--- src/rtl/processor_pkg.sv ---
// processor_pkg
//   Shared types and constants for the processor front end.
//   - fetch_state_e : fetch FSM encoding (WAIT = address driven and timer
//                     running, VALID = instruction held for decode)
//   - RESET_PC      : default first fetch address after reset
//   - EXC_VECTOR    : default overflow-exception handler address
//   - PC_INCR       : sequential fetch stride in bytes
package processor_pkg;

  typedef enum logic {
    FETCH_WAIT  = 1'b0,
    FETCH_VALID = 1'b1
  } fetch_state_e;

  localparam logic [31:0] RESET_PC   = 32'h0000_0000;
  localparam logic [31:0] EXC_VECTOR = 32'hF000_0000;
  localparam logic [31:0] PC_INCR    = 32'd4;

endpackage : processor_pkg

--- src/rtl/fetch_wait_timer.sv ---
// fetch_wait_timer
//   Down-counter that measures the instruction-memory access time.
//   Ports:
//     clk   in   clock, rising edge
//     rst_n in   asynchronous active-low reset (count returns to LOAD_VALUE)
//     load  in   reload the count with LOAD_VALUE (wins over dec)
//     dec   in   decrement by one; saturates at zero
//     zero  out  count is zero (memory data may be sampled this edge)
module fetch_wait_timer #(
  parameter int unsigned LOAD_VALUE = 1,
  parameter int unsigned WIDTH      = 1
) (
  input  logic clk,
  input  logic rst_n,
  input  logic load,
  input  logic dec,
  output logic zero
);

  localparam logic [WIDTH-1:0] LOAD_CNT = WIDTH'(LOAD_VALUE);

  logic [WIDTH-1:0] count_reg;
  logic [WIDTH-1:0] count_next;

  always_comb begin
    count_next = count_reg;
    if (load) begin
      count_next = LOAD_CNT;
    end else if (dec && (count_reg != '0)) begin
      count_next = count_reg - 1'b1;
    end
  end

  always_ff @(posedge clk or negedge rst_n) begin
    if (!rst_n) begin
      count_reg <= LOAD_CNT;
    end else begin
      count_reg <= count_next;
    end
  end

  assign zero = (count_reg == '0);

endmodule : fetch_wait_timer

--- src/rtl/instr_fetch_unit.sv ---
// instr_fetch_unit
//   Fetches one instruction at a time from a fixed-latency instruction
//   memory and holds it for decode until accepted. Redirect and Exception
//   flush any fetch in progress and restart at the new target.
//   Optional feature: define FETCH_PERF_CNT_EN to build the delivered-
//   instruction counter on FetchCount; otherwise FetchCount is tied to 0.
//   Ports:
//     CLK         in   clock, rising edge
//     Reset_L     in   asynchronous active-low reset
//     IMemAddr    out  [31:0] fetch address (the PC)
//     IMemData    in   [31:0] instruction word from memory
//     Instr       out  [31:0] held instruction
//     InstrPC     out  [31:0] address Instr came from
//     InstrValid  out  Instr/InstrPC valid
//     InstrReady  in   decode accepts Instr this cycle
//     Redirect    in   branch/jump redirect request
//     RedirectPC  in   [31:0] redirect target (low two bits ignored)
//     Exception   in   overflow exception, fetch from EXC_VECTOR
//     FetchCount  out  [31:0] number of accepted instructions
module instr_fetch_unit #(
  parameter int unsigned WAIT_CYCLES = 1,
  parameter logic [31:0] RESET_PC    = processor_pkg::RESET_PC,
  parameter logic [31:0] EXC_VECTOR  = processor_pkg::EXC_VECTOR
) (
  input  logic        CLK,
  input  logic        Reset_L,
  output logic [31:0] IMemAddr,
  input  logic [31:0] IMemData,
  output logic [31:0] Instr,
  output logic [31:0] InstrPC,
  output logic        InstrValid,
  input  logic        InstrReady,
  input  logic        Redirect,
  input  logic [31:0] RedirectPC,
  input  logic        Exception,
  output logic [31:0] FetchCount
);

  import processor_pkg::*;

  localparam int unsigned TIMER_W = (WAIT_CYCLES > 1) ? $clog2(WAIT_CYCLES + 1) : 1;

  fetch_state_e state_reg, state_next;
  logic [31:0]  pc_reg, pc_next;
  logic [31:0]  instr_reg, instr_next;
  logic [31:0]  instr_pc_reg, instr_pc_next;
  logic         handshake;
  logic         timer_load;
  logic         timer_dec;
  logic         timer_zero;

  // An accepted instruction counts even when a same-edge flush overrides
  // the sequential PC update.
  assign handshake = (state_reg == FETCH_VALID) && InstrReady;
  assign timer_dec = (state_reg == FETCH_WAIT);

  fetch_wait_timer #(
    .LOAD_VALUE (WAIT_CYCLES),
    .WIDTH      (TIMER_W)
  ) u_wait_timer (
    .clk   (CLK),
    .rst_n (Reset_L),
    .load  (timer_load),
    .dec   (timer_dec),
    .zero  (timer_zero)
  );

  // Priority: Exception > Redirect > normal FSM progress (capture/handshake).
  always_comb begin
    state_next    = state_reg;
    pc_next       = pc_reg;
    instr_next    = instr_reg;
    instr_pc_next = instr_pc_reg;
    timer_load    = 1'b0;

    if (Exception) begin
      pc_next    = EXC_VECTOR;
      state_next = FETCH_WAIT;
      timer_load = 1'b1;
    end else if (Redirect) begin
      pc_next    = {RedirectPC[31:2], 2'b00};
      state_next = FETCH_WAIT;
      timer_load = 1'b1;
    end else begin
      case (state_reg)
        FETCH_WAIT: begin
          if (timer_zero) begin
            instr_next    = IMemData;
            instr_pc_next = pc_reg;
            state_next    = FETCH_VALID;
          end
        end
        FETCH_VALID: begin
          if (InstrReady) begin
            pc_next    = pc_reg + PC_INCR;  // wraps naturally at 2^32
            state_next = FETCH_WAIT;
            timer_load = 1'b1;
          end
        end
        default: begin
          state_next = FETCH_WAIT;
          timer_load = 1'b1;
        end
      endcase
    end
  end

  always_ff @(posedge CLK or negedge Reset_L) begin
    if (!Reset_L) begin
      state_reg    <= FETCH_WAIT;
      pc_reg       <= RESET_PC;
      instr_reg    <= '0;
      instr_pc_reg <= '0;
    end else begin
      state_reg    <= state_next;
      pc_reg       <= pc_next;
      instr_reg    <= instr_next;
      instr_pc_reg <= instr_pc_next;
    end
  end

`ifdef FETCH_PERF_CNT_EN
  logic [31:0] fetch_count_reg;

  always_ff @(posedge CLK or negedge Reset_L) begin
    if (!Reset_L) begin
      fetch_count_reg <= '0;
    end else if (handshake) begin
      fetch_count_reg <= fetch_count_reg + 32'd1;
    end
  end

  assign FetchCount = fetch_count_reg;
`else
  assign FetchCount = '0;
`endif

  assign IMemAddr   = pc_reg;
  assign Instr      = instr_reg;
  assign InstrPC    = instr_pc_reg;
  assign InstrValid = (state_reg == FETCH_VALID);

endmodule : instr_fetch_unit

--- config.mk ---
export PLATFORM = ihp-sg13g2
export DESIGN_NAME = instr_fetch_unit
export DESIGN_NICKNAME = d
export VERILOG_FILES = /design/src/rtl/processor_pkg.sv /design/src/rtl/fetch_wait_timer.sv /design/src/rtl/instr_fetch_unit.sv
export SDC_FILE = /design/constraint.sdc
export NUM_CORES = 1
export LEC_CHECK = 0
export BUFFER_PORTS_ARGS = -buffer_cell sg13g2_buf_2
export CORE_ASPECT_RATIO = 1.75
export CORE_UTILIZATION = 44
export CTS_BUF_LIST = sg13g2_buf_8
export DETAILED_ROUTE_END_ITERATION = 10
export PLACE_DENSITY = 0.74
export SYNTH_ARGS = -nofsm -noshare
export SYNTH_HDL_FRONTEND = slang
export SYNTH_SLANG_ARGS = --single-unit
--- constraint.sdc ---
create_clock -name CLK -period 2.1 [get_ports CLK]
set_input_delay 0.63 -clock CLK [delete_from_list [all_inputs] [get_ports CLK]]
set_output_delay 0.63 -clock CLK [all_outputs]
set_load 0.01 [all_outputs]
**Yosys cells after proc, flatten, opt, wreduce, memory -nomap -nowiden**

Index checks and enable logic that the tools add are counted.

- Bits in registers: 98
- Input bits: 69
- Output and inout port bits: 129
- Word-level logic and storage cells: 32

- $add $sub $neg: 2
- Multiplexer cells: 15
- Bitwise operators: 4
- Reductions and logical operators: 6

Operators with widths:

| operator | number |
|---|---|
| 2-to-1 mux 32 bit | 4 |
| adder 32 x 3 -> 32 bit (second input constant) | 1 |
| 2-to-1 mux 1 bit | 10 |
| nonzero test 3 bit | 2 |
| NOT 1 bit | 4 |
| AND reduction 4 bit | 1 |
| one-hot mux 1 bit (2 select lines) | 1 |
| AND reduction 2 bit | 1 |
| nonzero test 2 bit | 1 |
| logical AND 1 bit | 1 |
| subtractor 1 bit (second input constant) | 1 |

**Logic depth before layout (Yosys ltp)**

Gate-level depths: netlist of run 1.

- Depth after elaboration: 5
- Gate-level depth with buffers: 7
- Gate-level depth less buffers: 5

**By module**

Synthesis of run 1 repeated with hierarchy kept, for this count alone.

- Cell total of the unflattened synthesis: 406
- Area, all modules: 7901.7 µm²

By module, submodules not included:

| module | instances | cells an instance | area each (µm²) | seq. area each (µm²) |
|---|---|---|---|---|
| instr_fetch_unit | 1 | 403 | 7830.9 | 4556.0 |
| fetch_wait_timer | 1 | 3 | 70.8 | 49.0 |

**Worst setup path after synthesis of run 1**

OpenSTA, ideal clock, no wires.

- Kind: input port to flip-flop
- From: input port Redirect
- To: register instr_pc_reg[21], in the netlist InstrPC[21]
- Arrival time: 1.445 ns
- Required time: 1.982 ns
- Setup slack: 0.537 ns
- Stages: 6
- Path through: buf_1 nor2_1 nand3_1 buf_1 buf_1 mux2_1

- Word-level cells in the longest chain between the ends: 2

RTL lines:

| item | RTL line | source |
|---|---|---|
| start, declared | instr_fetch_unit.sv:33 | `input logic Redirect,` |
| NOT 1 bit (no line) | - |  |
| AND reduction 4 bit (no line) | - |  |
| end signal, assigned | instr_fetch_unit.sv:118 | `instr_pc_reg <= instr_pc_next;` |
| end, declared | instr_fetch_unit.sv:46 | `logic [31:0] instr_pc_reg, instr_pc_next;` |

No other way between the ends.
A chain may end at the register's enable or synchronous reset.

**Worst setup path after layout of run 1**

- From: register pc_reg[5], in the netlist IMemAddr[5]
- To: register pc_reg[22], in the netlist IMemAddr[22]

- Word-level cells in the longest chain between the ends: 5

RTL lines:

| item | RTL line | source |
|---|---|---|
| start, declared | instr_fetch_unit.sv:44 | `logic [31:0] pc_reg, pc_next;` |
| start signal, assigned | instr_fetch_unit.sv:116 | `pc_reg <= pc_next;` |
| adder 32 x 3 -> 32 bit | instr_fetch_unit.sv:95 | `pc_next = pc_reg + PC_INCR;` |
| 2-to-1 mux 32 bit | instr_fetch_unit.sv:94 | `if (InstrReady) begin` |
| 2-to-1 mux 32 bit | instr_fetch_unit.sv:85 | `case (state_reg)` |
| 2-to-1 mux 32 bit | instr_fetch_unit.sv:80 | `end else if (Redirect) begin` |
| 2-to-1 mux 32 bit | instr_fetch_unit.sv:76 | `if (Exception) begin` |

No other way between the ends. The select of a mux whose other input is x is not followed.

==> summary.txt, run 1 <==
Synth
  • Seq/Total Area, Yosys: 57.15%
  • Flops & latches, synth: 94
  • Top FF cell, synth: dfrbpq_1
  • Yosys warnings: 1
  • Commonest cells in the synthesized netlist: dfrbpq_1 (94), mux2_1 (57), buf_1 (51)
  • Syn Inst Count: 424
  • Syn_area_per_cell: 19.00 um^2
  • Synthesized area: 0.008058 mm^2
  • Most frequent cell after synthesis: dfrbpq_1
  • Cell variety after synth: 28
  • Area contributors post-synth: dfrbpq_1 (57%), mux2_1 (13%), buf_1 (4.6%)
  • Post-synth top area cell: dfrbpq_1
  • Post-synth top area share: 57.15%

Critical path
  • R2R setup slack: 510 ps
  • Worst Setup SP: IMemAddr[5]$_DFFE_PN0P_
  • Setup CP Type: reg -> reg
  • CP endpoint kind: register
  • Crit path cell chain: nand4_1, or4_1, buf_1, nor3_1, nor3_1, nor4_1
  • Worst Path Buf+Inv: 1
  • Critical Path Max Stage Delay: 350 ps
  • CP Data Required Time: 2170 ps
  • Crit path launch type: register
  • Worst reg2reg path depth: 6
  • CP max-delay cell: or4_1
  • Crit path depth: 6
  • Critical R2R Capture: IMemAddr[22]$_DFFE_PN0P_
  • CP top delay family: simple AND/OR/NAND/NOR gates
  • Crit path arrival time: 1660 ps
  • Worst setup endpoint: IMemAddr[22]$_DFFE_PN0P_
  • CP Max Fanout: 7
  • Crit Reg-Reg Startpoint: IMemAddr[5]$_DFFE_PN0P_
  • Cell mode on critical path: nor3_1

Clock tree
  • Clk slew on worst S/H paths: 30 ps
  • Clock sinks: 94
  • Post-cts sizing count: 0
  • TritonCTS Buffers: 17
  • H-tree levels: 4
  • CTS root buffer: buf_8
  • Postcts setup bufs: 0
  • TritonCTS clock tree: done
  • Worst-Skew Late Latency: 230 ps
  • Clk buf depth: 2
  • Hold buffer count at cts: 0

Global routing
  • Antenna violations before repair: 0
  • Vias in the first global route: 3,819
  • Total gr overflow: 0
  • First-pass GRT wire length: 28,220 um
  • Largest net degree at the start of global routing: 17
  • Tot GR Track Use: 8.766%

Routing
  • Remaining DRCs: 0
  • Wire per inst: 30.00 um
  • Total vias in the final route: 3,667
  • Metal3 Wirelength: 7974 um
  • Drt first-iter violations: 230
  • WL Metal2: 10,020 um
  • Routed wl Metal4: 812 um
  • Via density: 5.848
  • Total wire length: 18,810 um
  • DR pass1 iterations: 4
  • Antenna Nets Post-Route: 0

Die
  • Rows: 46
  • Die ar.: 0.02938 mm^2
  • DIE HEIGHT: 214.0 um
  • TAP cells: 0
  • Chip Width: 137.3 um
  • Placeable Area: 0.01769 mm^2
  • Initial Util: 45.54%
  • Top-Level Pins: 198

Pwr
  • Power per Cell Area: 447.7 mW/mm^2
  • Pleak: 539.6 nW
  • Maximum VDD drop: 0.003765 V
  • Total Power: 4.511 mW

Cells and area
  • Max FFs per register: 32
  • Post-layout util: 56.94%
  • Fill cells: 949
  • Cell area after layout: 0.01008 mm^2
  • Area Overhead vs Synth: 25.04%
  • Finished Layout Cells: 627
  • Layout Nets: 696
  • Share of cells above drive strength 1: 28.71%
  • Antenna cells: 0

Timing
  • Slew HR: 89.21%
  • Worst-Margin Slew: 270.5 ps
  • Setup Skew: 2.904 ps
  • RSZ-0062 raised after global routing: no
  • Final period demand of the worst path: 1588 ps
  • Final Hold Slack: 284.7 ps
  • Fin. Hold Viols: 0
  • Fin. max-slew vios: 0
  • Max-fanout violation count: 1
  • Final setup fails: 0
  • Final period util: 75.60%
  • Post-route setup TNS: 0 ps
  • Setup WS post-layout: 512.4 ps
  • Peak Freq: 629.9 MHz

Place
  • Gp weighted congestion: 0.5866
  • IO Port Bufs: 159
  • DP HPWL: 15,580 um
  • Placed inst area: 0.009663 mm^2
  • Pre-CTS setup slack: 327.9 ps
  • Placed insts: 608

Outcome
  • Run status: finished with violations
  • Failing checks: fanout limit

Flow run
  • Max-cap violations: 0

Hold path
  • Hold WC Path Type: reg -> reg
## tightest hold or removal path: stages, from the launching register on
cell      delay, ps
dfrbpq_1        180
nand2_1          40
o21ai_1          40
## logic make-up after synthesis
family	count (synthesis)	synth area share, %
compound gates	40	4.794
other cells	1	0.09007
buf+inv	76	6.733
xor+xnor	13	2.342
mux	57	12.84
simple gates	143	16.06
flops	94	57.15
## final cells by class
type | instances | area (um^2) | area share [%]
Inverter | 18 | 97.98 | 0.9724
Multi-Input combinational cell | 253 | 2903 | 28.81
Tie cell | 36 | 261.3 | 2.593
Clock inverter | 2 | 10.89 | 0.1080
Timing Repair Buffer | 207 | 1796 | 17.83
Sequential cell | 94 | 4605 | 45.70
Clock buffer | 17 | 401.0 | 3.980
## layout by cell type (no fill, tap or decap)
| master | count |
|---|---|
| and3_1 | 6 |
| and4_1 | 3 |
| or3_1 | 2 |
| a21oi_1 | 18 |
| tielo | 36 |
| buf_8 | 17 |
| a221oi_1 | 3 |
| nor2b_1 | 1 |
| or2_1 | 5 |
| nor4_2 | 1 |
| dfrbpq_1 | 94 |
| a22oi_1 | 4 |
| nand2_1 | 41 |
| buf_1 | 45 |
| nor4_1 | 9 |
| and2_1 | 7 |
| nand2b_1 | 2 |
| or4_1 | 2 |
| xnor2_1 | 13 |
| mux2_1 | 57 |
| inv_1 | 20 |
| nand3b_1 | 1 |
| nand4_1 | 9 |
| o21ai_1 | 15 |
| buf_2 | 162 |
| nor2_1 | 19 |
| nor3_1 | 20 |
| nand3_1 | 15 |
## worst min path at each step
| stage | start | to | slack [ps] | depth (start not counted) |
|---|---|---|---|---|
| 3_5_place_dp | InstrPC[26]$_DFFE_PN0P_ | InstrPC[26]$_DFFE_PN0P_ | 280 | 2 |
| 2_1_floorplan | u_wait_timer.count_reg$_DFFE_PN1P_ | InstrValid$_DFF_PN0_ | 280 | 2 |
| 6_report | InstrPC[13]$_DFFE_PN0P_ | InstrPC[13]$_DFFE_PN0P_ | 280 | 2 |
| 4_1_cts | InstrPC[26]$_DFFE_PN0P_ | InstrPC[26]$_DFFE_PN0P_ | 290 | 2 |
| 5_1_grt | InstrPC[26]$_DFFE_PN0P_ | InstrPC[26]$_DFFE_PN0P_ | 300 | 2 |
| 3_3_place_gp | InstrPC[24]$_DFFE_PN0P_ | InstrPC[24]$_DFFE_PN0P_ | 270 | 2 |
## layer usage
| layer | vias to the layer above | global-route usage (%) | share of wire, % |
|---|---|---|---|
| Metal5 | - | 0 | 0 |
| Metal4 | 0 | 0.09640 | 4.3 |
| Metal3 | 106 | 12.67 | 42 |
| Metal2 | 1677 | 23.86 | 53 |
| Metal1 | 1884 | - | - |
## report_power, final
group          internal (mW)  switching (mW)
clock                  0.592           0.434
combinational          0.316           0.286
sequential              2.77           0.108
Note: power is estimated with default switching activity, not from simulation.
==> run 2: changes to the inputs <==
Clock period 2.1 ns to 1.61 ns, I/O delays scaled along.
==> run 2 against run 1 <==
  * Flip-flop and latch count did not move
  * The run still ends with fanout limit unresolved
  * Fmax rose by 5.7%
  * Combinational power rose by 33%
  * Sequential share of layout area fell by 0.75 points
  * Highest routed layer unchanged
  * Non-clock buffer count rose by 12
  * Core utilization rose by 0.95 points
  * Clock skew rose by 3.2 ps
  * Hold slack got worse by 3.6 ps
  * Clock power rose by 30%
  * Total power rose by 31%
==> summary.txt, run 2 (synthesis gave the netlist of run 1 again) <==
Critical path
  • Cell mode on critical path: nor3_1
  • CP endpoint kind: register
  • CP Data Required Time: 1700 ps (-470 ps)
  • Crit path arrival time: 1590 ps (-70 ps)
  • Crit path launch type: register
  • Worst Path Buf+Inv: 2 (+1)
  • Critical Path Max Stage Delay: 320 ps (-30 ps)
  • CP max-delay cell: or4_1
  • Crit path cell chain: nand4_1, or4_1, buf_4, buf_2, nor3_1, nor3_1, nor4_1
  • Setup CP Type: reg -> reg
  • CP top delay family: simple AND/OR/NAND/NOR gates
  • CP Max Fanout: 6 (-1)

Routing
  • Remaining DRCs: 0 (unchanged)
  • Antenna Nets Post-Route: 0 (unchanged)
  • Via density: 5.862 (+0.24%)
  • Total vias in the final route: 3,746 (+2.2%)
  • Metal3 Wirelength: 7920 um (-0.68%)
  • DR pass1 iterations: 4 (unchanged)
  • WL Metal2: 10,160 um (+1.3%)
  • Wire per inst: 29.52 um (-1.6%)
  • Total wire length: 18,860 um (+0.27%)
  • Drt first-iter violations: 278 (+21%)
  • Routed wl Metal4: 783 um (-3.6%)

Global routing
  • Vias in the first global route: 3,870 (+1.3%)
  • Largest net degree at the start of global routing: 17 (unchanged)
  • Antenna violations before repair: 0 (unchanged)
  • First-pass GRT wire length: 28,300 um (+0.28%)
  • Tot GR Track Use: 8.838% (+0.072 points)
  • Total gr overflow: 0 (unchanged)

Timing
  • Fin. Hold Viols: 0 (unchanged)
  • Slew HR: 89.50% (+0.29 points)
  • Setup WS post-layout: 108.6 ps (-403.9 ps)
  • Final period demand of the worst path: 1501 ps (-86.14 ps)
  • RSZ-0062 raised after global routing: no
  • Max-fanout violation count: 1 (unchanged)
  • Final period util: 93.26% (+18 points)
  • Final setup fails: 0 (unchanged)
  • Fin. max-slew vios: 0 (unchanged)
  • Setup Skew: 6.136 ps (+3.232 ps)
  • Peak Freq: 666.0 MHz (+5.7%)
  • Post-route setup TNS: 0 ps (unchanged)
  • Worst-Margin Slew: 263.4 ps (-7.165 ps)

Place
  • Gp weighted congestion: 0.5952 (+1.5%)
  • DP HPWL: 15,670 um (+0.64%)
  • Pre-CTS setup slack: 9.153 ps (-318.7 ps)
  • IO Port Bufs: 159 (unchanged)

Die
  • Top-Level Pins: 198 (unchanged)
  • Placeable Area: 0.01769 mm^2 (unchanged)
  • Die ar.: 0.02938 mm^2 (unchanged)
  • Rows: 46 (unchanged)
  • Initial Util: 45.54% (unchanged)
  • TAP cells: 0 (unchanged)
  • Chip Width: 137.3 um (unchanged)
  • DIE HEIGHT: 214.0 um (unchanged)

Cells and area
  • Reg area: 0.004605 mm^2 (unchanged)
  • Max FFs per register: 32 (unchanged)
  • Fill cells: 944 (-0.53%)
  • Share of cells above drive strength 1: 30.20% (+1.5 points)
  • Multi-input logic area: 0.002903 mm^2 (unchanged)
  • Commonest non-fill, non-tap cells in the layout: buf_2 (166), dfrbpq_1 (94), mux2_1 (57)
  • Layout Nets: 708 (+1.7%)
  • Post-layout util: 57.90% (+0.95 points)
  • Antenna cells: 0 (unchanged)
  • Area Overhead vs Synth: 27.13%
  • Most common cell after layout, fill and taps aside: buf_2

Clock tree
  • TritonCTS clock tree: done
  • CTS root buffer: buf_8
  • Clk buf depth: 2 (unchanged)
  • Worst-Skew Late Latency: 230 ps (about the same)
  • Post-cts sizing count: 0 (unchanged)
  • Clock sinks: 94 (unchanged)
  • TritonCTS Buffers: 17 (unchanged)
  • H-tree levels: 4 (unchanged)
  • Hold buffer count at cts: 0 (unchanged)
  • Postcts setup bufs: 0 (unchanged)
  • Clk slew on worst S/H paths: 30 ps (about the same)

Flow run
  • Max-cap violations: 0 (unchanged)

Pwr
  • Comb power frac: 13.6% (+0.3 points)
  • Sw Ratio: 18.48% (+0.13 points)
  • Pleak: 530.2 nW (-1.7%)
  • Total Power: 5.903 mW (+31%)
  • Power per Cell Area: 576.2 mW/mm^2 (+29%)
  • Internal power: 4.811 mW (+31%)
  • Maximum VDD drop: 0.009387 V (+150%)
  • Switch Pwr: 1.091 mW (+32%)
  • Clk pwr share: 22.8% (about the same)
  • Flop pwr share: 63.6% (-0.3 points)

Outcome
  • Run status: finished with violations
  • Failing checks: fanout limit

Hold path
  • Hold WC Path Type: reg -> reg
-- run 2: cell types whose count changed in the layout (fill, tap and decap cells not counted) --
| cell | change |
|---|---|
| buf_1 | -1 |
| buf_2 | +4 |
| buf_4 | +8 |
| buf_8 | +1 |
-- run 2: metrics by stage --
step,hold WS (ps),std cells,area (um^2)
6_report,281.1,639,10240
5_1_grt,298.7,639,10240
4_1_cts,284.6,636,10220
3_5_place_dp,275.0,617,9809
3_3_place_gp,274.0,617,9809
2_1_floorplan,280.8,459,8312
-- run 2: metal layers --
| layer | global-route usage [%] | vias to the layer above | share of wire [%] |
|---|---|---|---|
| Metal3 | 12.66 | 106 | 42 |
| Metal1 | - | 1903 | - |
| Metal5 | 0 | - | 0 |
| Metal2 | 24.31 | 1737 | 54 |
| Metal4 | 0 | 0 | 4.2 |
-- run 2: path summary, 6_finish.rpt --
| path | cells past startpoint | slack (ps) | from | to |
|---|---|---|---|---|
| setup / recovery | 7 | 110 | IMemAddr[11]$_DFFE_PN0P_ | IMemAddr[18]$_DFFE_PN0P_ |
| hold / removal | 2 | 280 | InstrPC[26]$_DFFE_PN0P_ | InstrPC[26]$_DFFE_PN0P_ |
| setup reg to reg | 7 | 110 | IMemAddr[11]$_DFFE_PN0P_ | IMemAddr[18]$_DFFE_PN0P_ |
| hold reg to reg | 2 | 280 | InstrPC[26]$_DFFE_PN0P_ | InstrPC[26]$_DFFE_PN0P_ |
| max in group asynchronous | 3 | 680 | Reset_L | Instr[5]$_DFFE_PN0P_ |
| min in group asynchronous | 1 | 510 | Reset_L | IMemAddr[22]$_DFFE_PN0P_ |
-- run 2: power groups by stage --
stage          Clock, mW  Sequential, mW  Combinational, mW
3_3_place_gp           0            3.77              0.793
2_1_floorplan          0            3.84              0.282
5_1_grt             1.45            3.78              0.876
4_1_cts             1.36            3.76              0.814
6_report            1.34            3.76              0.803
3_5_place_dp           0            3.78              0.808
-- run 2: layout make-up --
type                       instances  area share, %
inverter                          18         0.9564
clock inverter                     2         0.1063
multi-input combinational        253          28.34
clock buffer                      17          3.914
timing repair buffer             219          19.18
tie                               36          2.550
sequential                        94          44.95
-- run 2: worst reg2reg max path, stage delays in order, from the launching register on --
cell      delay [ps]
dfrbpq_1         250
nand4_1          200
or4_1            320
buf_4            120
buf_2             90
nor3_1           170
nor3_1            80
nor4_1           140
==> run 3: changes to the inputs <==
Settings changed: SYNTH_HIERARCHICAL set to 1.
==> run 3 against run 2 <==
  * The run still ends with fanout limit unresolved
  * Largest cell class unchanged
  * Flip-flop and latch count unchanged
  * Fmax increased by 6.4%
  * Hold slack improved by 4.5 ps
  * Cell area decreased by 1.5%
  * Non-clock buffer count decreased by 2
  * Wire length decreased by 1.3%
==> summary.txt, run 3 <==
Timing
  • Worst-Margin Slew: 272.3 ps (+8.977 ps)
  • Final period demand of the worst path: 1412 ps (-89.92 ps)
  • Final Hold Slack: 285.6 ps (+4.534 ps)
  • Fin. Hold Viols: 0 (unchanged)
  • Setup WS post-layout: 198.5 ps (+89.92 ps)
  • Post-route setup TNS: 0 ps (unchanged)
  • RSZ-0062 raised after global routing: no
  • Slew HR: 89.14% (-0.36 points)
  • Fin. max-slew vios: 0 (unchanged)
  • Final period util: 87.67% (-5.6 points)
  • Peak Freq: 708.5 MHz (+6.4%)
  • Setup Skew: 2.781 ps (-3.354 ps)
  • Max-fanout violation count: 1 (unchanged)
  • Final setup fails: 0 (unchanged)

Critical path
  • Crit path arrival time: 1500 ps (-90 ps)
  • CP endpoint kind: register
  • Crit path launch type: register
  • CP max-delay cell: nor4_1
  • CP top delay family: simple AND/OR/NAND/NOR gates
  • Worst Path Buf+Inv: 0 (-2)
  • Crit path depth: 5 (-2)
  • Crit path cell chain: nand4_1, nor4_1, nand3_1, and2_1, nor4_1
  • Critical Path Max Stage Delay: 310 ps (about the same)
  • CP Max Fanout: 4 (-2)
  • Setup CP Type: reg -> reg
  • Worst reg2reg path depth: 5 (-2)
  • CP Data Required Time: 1700 ps (about the same)
  • Cell mode on critical path: nor4_1

Routing
  • Via density: 5.680 (-3.1%)
  • DR pass1 iterations: 4 (unchanged)
  • Total vias in the final route: 3,527 (-5.8%)
  • Drt first-iter violations: 192 (-31%)
  • Remaining DRCs: 0 (unchanged)
  • Total wire length: 18,610 um (-1.3%)
  • Wire per inst: 29.97 um (+1.5%)
  • Antenna Nets Post-Route: 0 (unchanged)

Cells and area
  • Area Overhead vs Synth: 27.69%
  • Cell area after layout: 0.01009 mm^2 (-1.5%)
  • Post-layout util: 57.57% (-0.33 points)
  • Max FFs per register: 32 (unchanged)
  • Commonest non-fill, non-tap cells in the layout: buf_2 (169), dfrbpq_1 (94), mux2_1 (54)
  • Most common cell after layout, fill and taps aside: buf_2
  • Layout Nets: 690 (-2.5%)
  • Finished Layout Cells: 621 (-2.8%)
  • Antenna cells: 0 (unchanged)
  • Share of cells above drive strength 1: 31.40% (+1.2 points)

Hold path
  • Hold depth: 2 (unchanged)
  • Hold WC Path Type: reg -> reg

Clock tree
  • Clk slew on worst S/H paths: 30 ps (about the same)
  • Clk buf depth: 2 (unchanged)
  • CTS root buffer: buf_8
  • Hold buffer count at cts: 0 (unchanged)
  • Post-cts sizing count: 0 (unchanged)
  • TritonCTS clock tree: done
  • Worst-Skew Late Latency: 230 ps (about the same)
  • Clock sinks: 94 (unchanged)
  • H-tree levels: 4 (unchanged)
  • TritonCTS Buffers: 17 (unchanged)
  • Postcts setup bufs: 0 (unchanged)

Global routing
  • Antenna violations before repair: 0 (unchanged)
  • Total gr overflow: 0 (unchanged)
  • Largest net degree at the start of global routing: 17 (unchanged)
  • First-pass GRT wire length: 28,080 um (-0.79%)
  • Tot GR Track Use: 8.877% (+0.039 points)
  • Vias in the first global route: 3,859 (-0.28%)

Pwr
  • Total Power: 5.932 mW (+0.49%)
  • Pleak: 526.4 nW (-0.72%)
  • Power per Cell Area: 587.9 mW/mm^2 (+2.0%)
  • Maximum VDD drop: 0.01184 V (+26%)

Place
  • DP HPWL: 15,450 um (-1.4%)
  • Placed inst area: 0.009678 mm^2 (-1.3%)
  • Gp weighted congestion: 0.6047 (+1.6%)
  • Pre-CTS setup slack: 47.81 ps (+38.66 ps)
  • IO Port Bufs: 159 (unchanged)
  • Placed insts: 602 (-2.4%)

Synth
  • Syn_area_per_cell: 19.46 um^2 (+2.4%)
  • Post-synth top area share: 58.28% (+1.1 points)
  • Yosys warnings: 4 (+3)
  • Top FF cell, synth: dfrbpq_1
  • Commonest cells in the synthesized netlist: dfrbpq_1 (94), buf_1 (55), mux2_1 (54)
  • Synthesized area: 0.007902 mm^2 (-1.9%)
  • Seq/Total Area, Yosys: 58.28% (+1.1 points)
  • Post-synth top area cell: dfrbpq_1
  • Area contributors post-synth: dfrbpq_1 (58%), mux2_1 (12%), buf_1 (5.1%)
  • Cell variety after synth: 25 (-11%)
  • Syn Inst Count: 406 (-4.2%)
  • Most frequent cell after synthesis: dfrbpq_1
  • Flops & latches, synth: 94 (unchanged)

Outcome
  • Failing checks: fanout limit
  • Run status: finished with violations

Die
  • Rows: 46 (unchanged)
  • Chip Width: 136.3 um (-0.72%)
  • Top-Level Pins: 198 (unchanged)
  • Placeable Area: 0.01753 mm^2 (-0.94%)
  • TAP cells: 0 (unchanged)
  • Initial Util: 45.08% (-0.46 points)
  • DIE HEIGHT: 212.3 um (-0.82%)
  • Die ar.: 0.02893 mm^2 (-1.5%)

Flow run
  • Max-cap violations: 0 (unchanged)
[run 3: cell count changes in the layout (fill, tap and decap cells not counted), sizes merged, moves of 6 or more]
cell,change
xor2,+12
a21oi,+8
nand2,-8
nor3,-8
o21ai,+8
and3,-6
[run 3: cell families (layout without fill, tap and decap cells)]
| family | count (synthesis) | count (layout) | synth area share [%] |
|---|---|---|---|
| buf+inv | 73 | 253 | 6.406 |
| mux | 54 | 54 | 12.40 |
| xor+xnor | 25 | 25 | 4.592 |
| compound gates | 53 | 53 | 6.314 |
| flops | 94 | 94 | 58.28 |
| other cells | 1 | 36 | 0.09185 |
| simple gates | 106 | 106 | 11.92 |
[run 3: worst paths after layout]
| path | startpoint | to | slack (ps) |
|---|---|---|---|
| max | IMemAddr[24]$_DFFE_PN0P_ | IMemAddr[31]$_DFFE_PN0P_ | 200 |
| min | InstrPC[16]$_DFFE_PN0P_ | InstrPC[16]$_DFFE_PN0P_ | 290 |
| max reg2reg | IMemAddr[24]$_DFFE_PN0P_ | IMemAddr[31]$_DFFE_PN0P_ | 200 |
| min reg2reg | InstrPC[16]$_DFFE_PN0P_ | InstrPC[16]$_DFFE_PN0P_ | 290 |
| max in group asynchronous | Reset_L | InstrPC[15]$_DFFE_PN0P_ | 660 |
| min in group asynchronous | Reset_L | InstrPC[4]$_DFFE_PN0P_ | 490 |
[run 3: per-layer routing]
layer	global-route usage (%)	vias up	wire, um
Metal1	-	1841	-
Metal2	23.62	1637	10560
Metal3	12.88	49	7795
Metal4	0	0	257
Metal5	0	-	0
[run 3: area by class of cell]
class / count / area (um^2)
clock buffers: 17 / 401.0
clock inverters: 2 / 10.89
repair buffers: 217 / 1936
multi-input cells: 238 / 2783
fillers: 937 / 7437
inverters: 17 / 92.53
tie cells: 36 / 261.3
flip-flops and latches: 94 / 4605
[run 3: worst min-delay path, stage by stage (launching register included)]
cell      delay [ps]
dfrbpq_1         180
nand2_1           40
o21ai_1           40
[run 3: power breakdown]
part           switching [mW]  internal, mW
Clock                   0.562         0.772
Combinational           0.396         0.428
Sequential              0.141          3.63
Total                    1.10          4.83
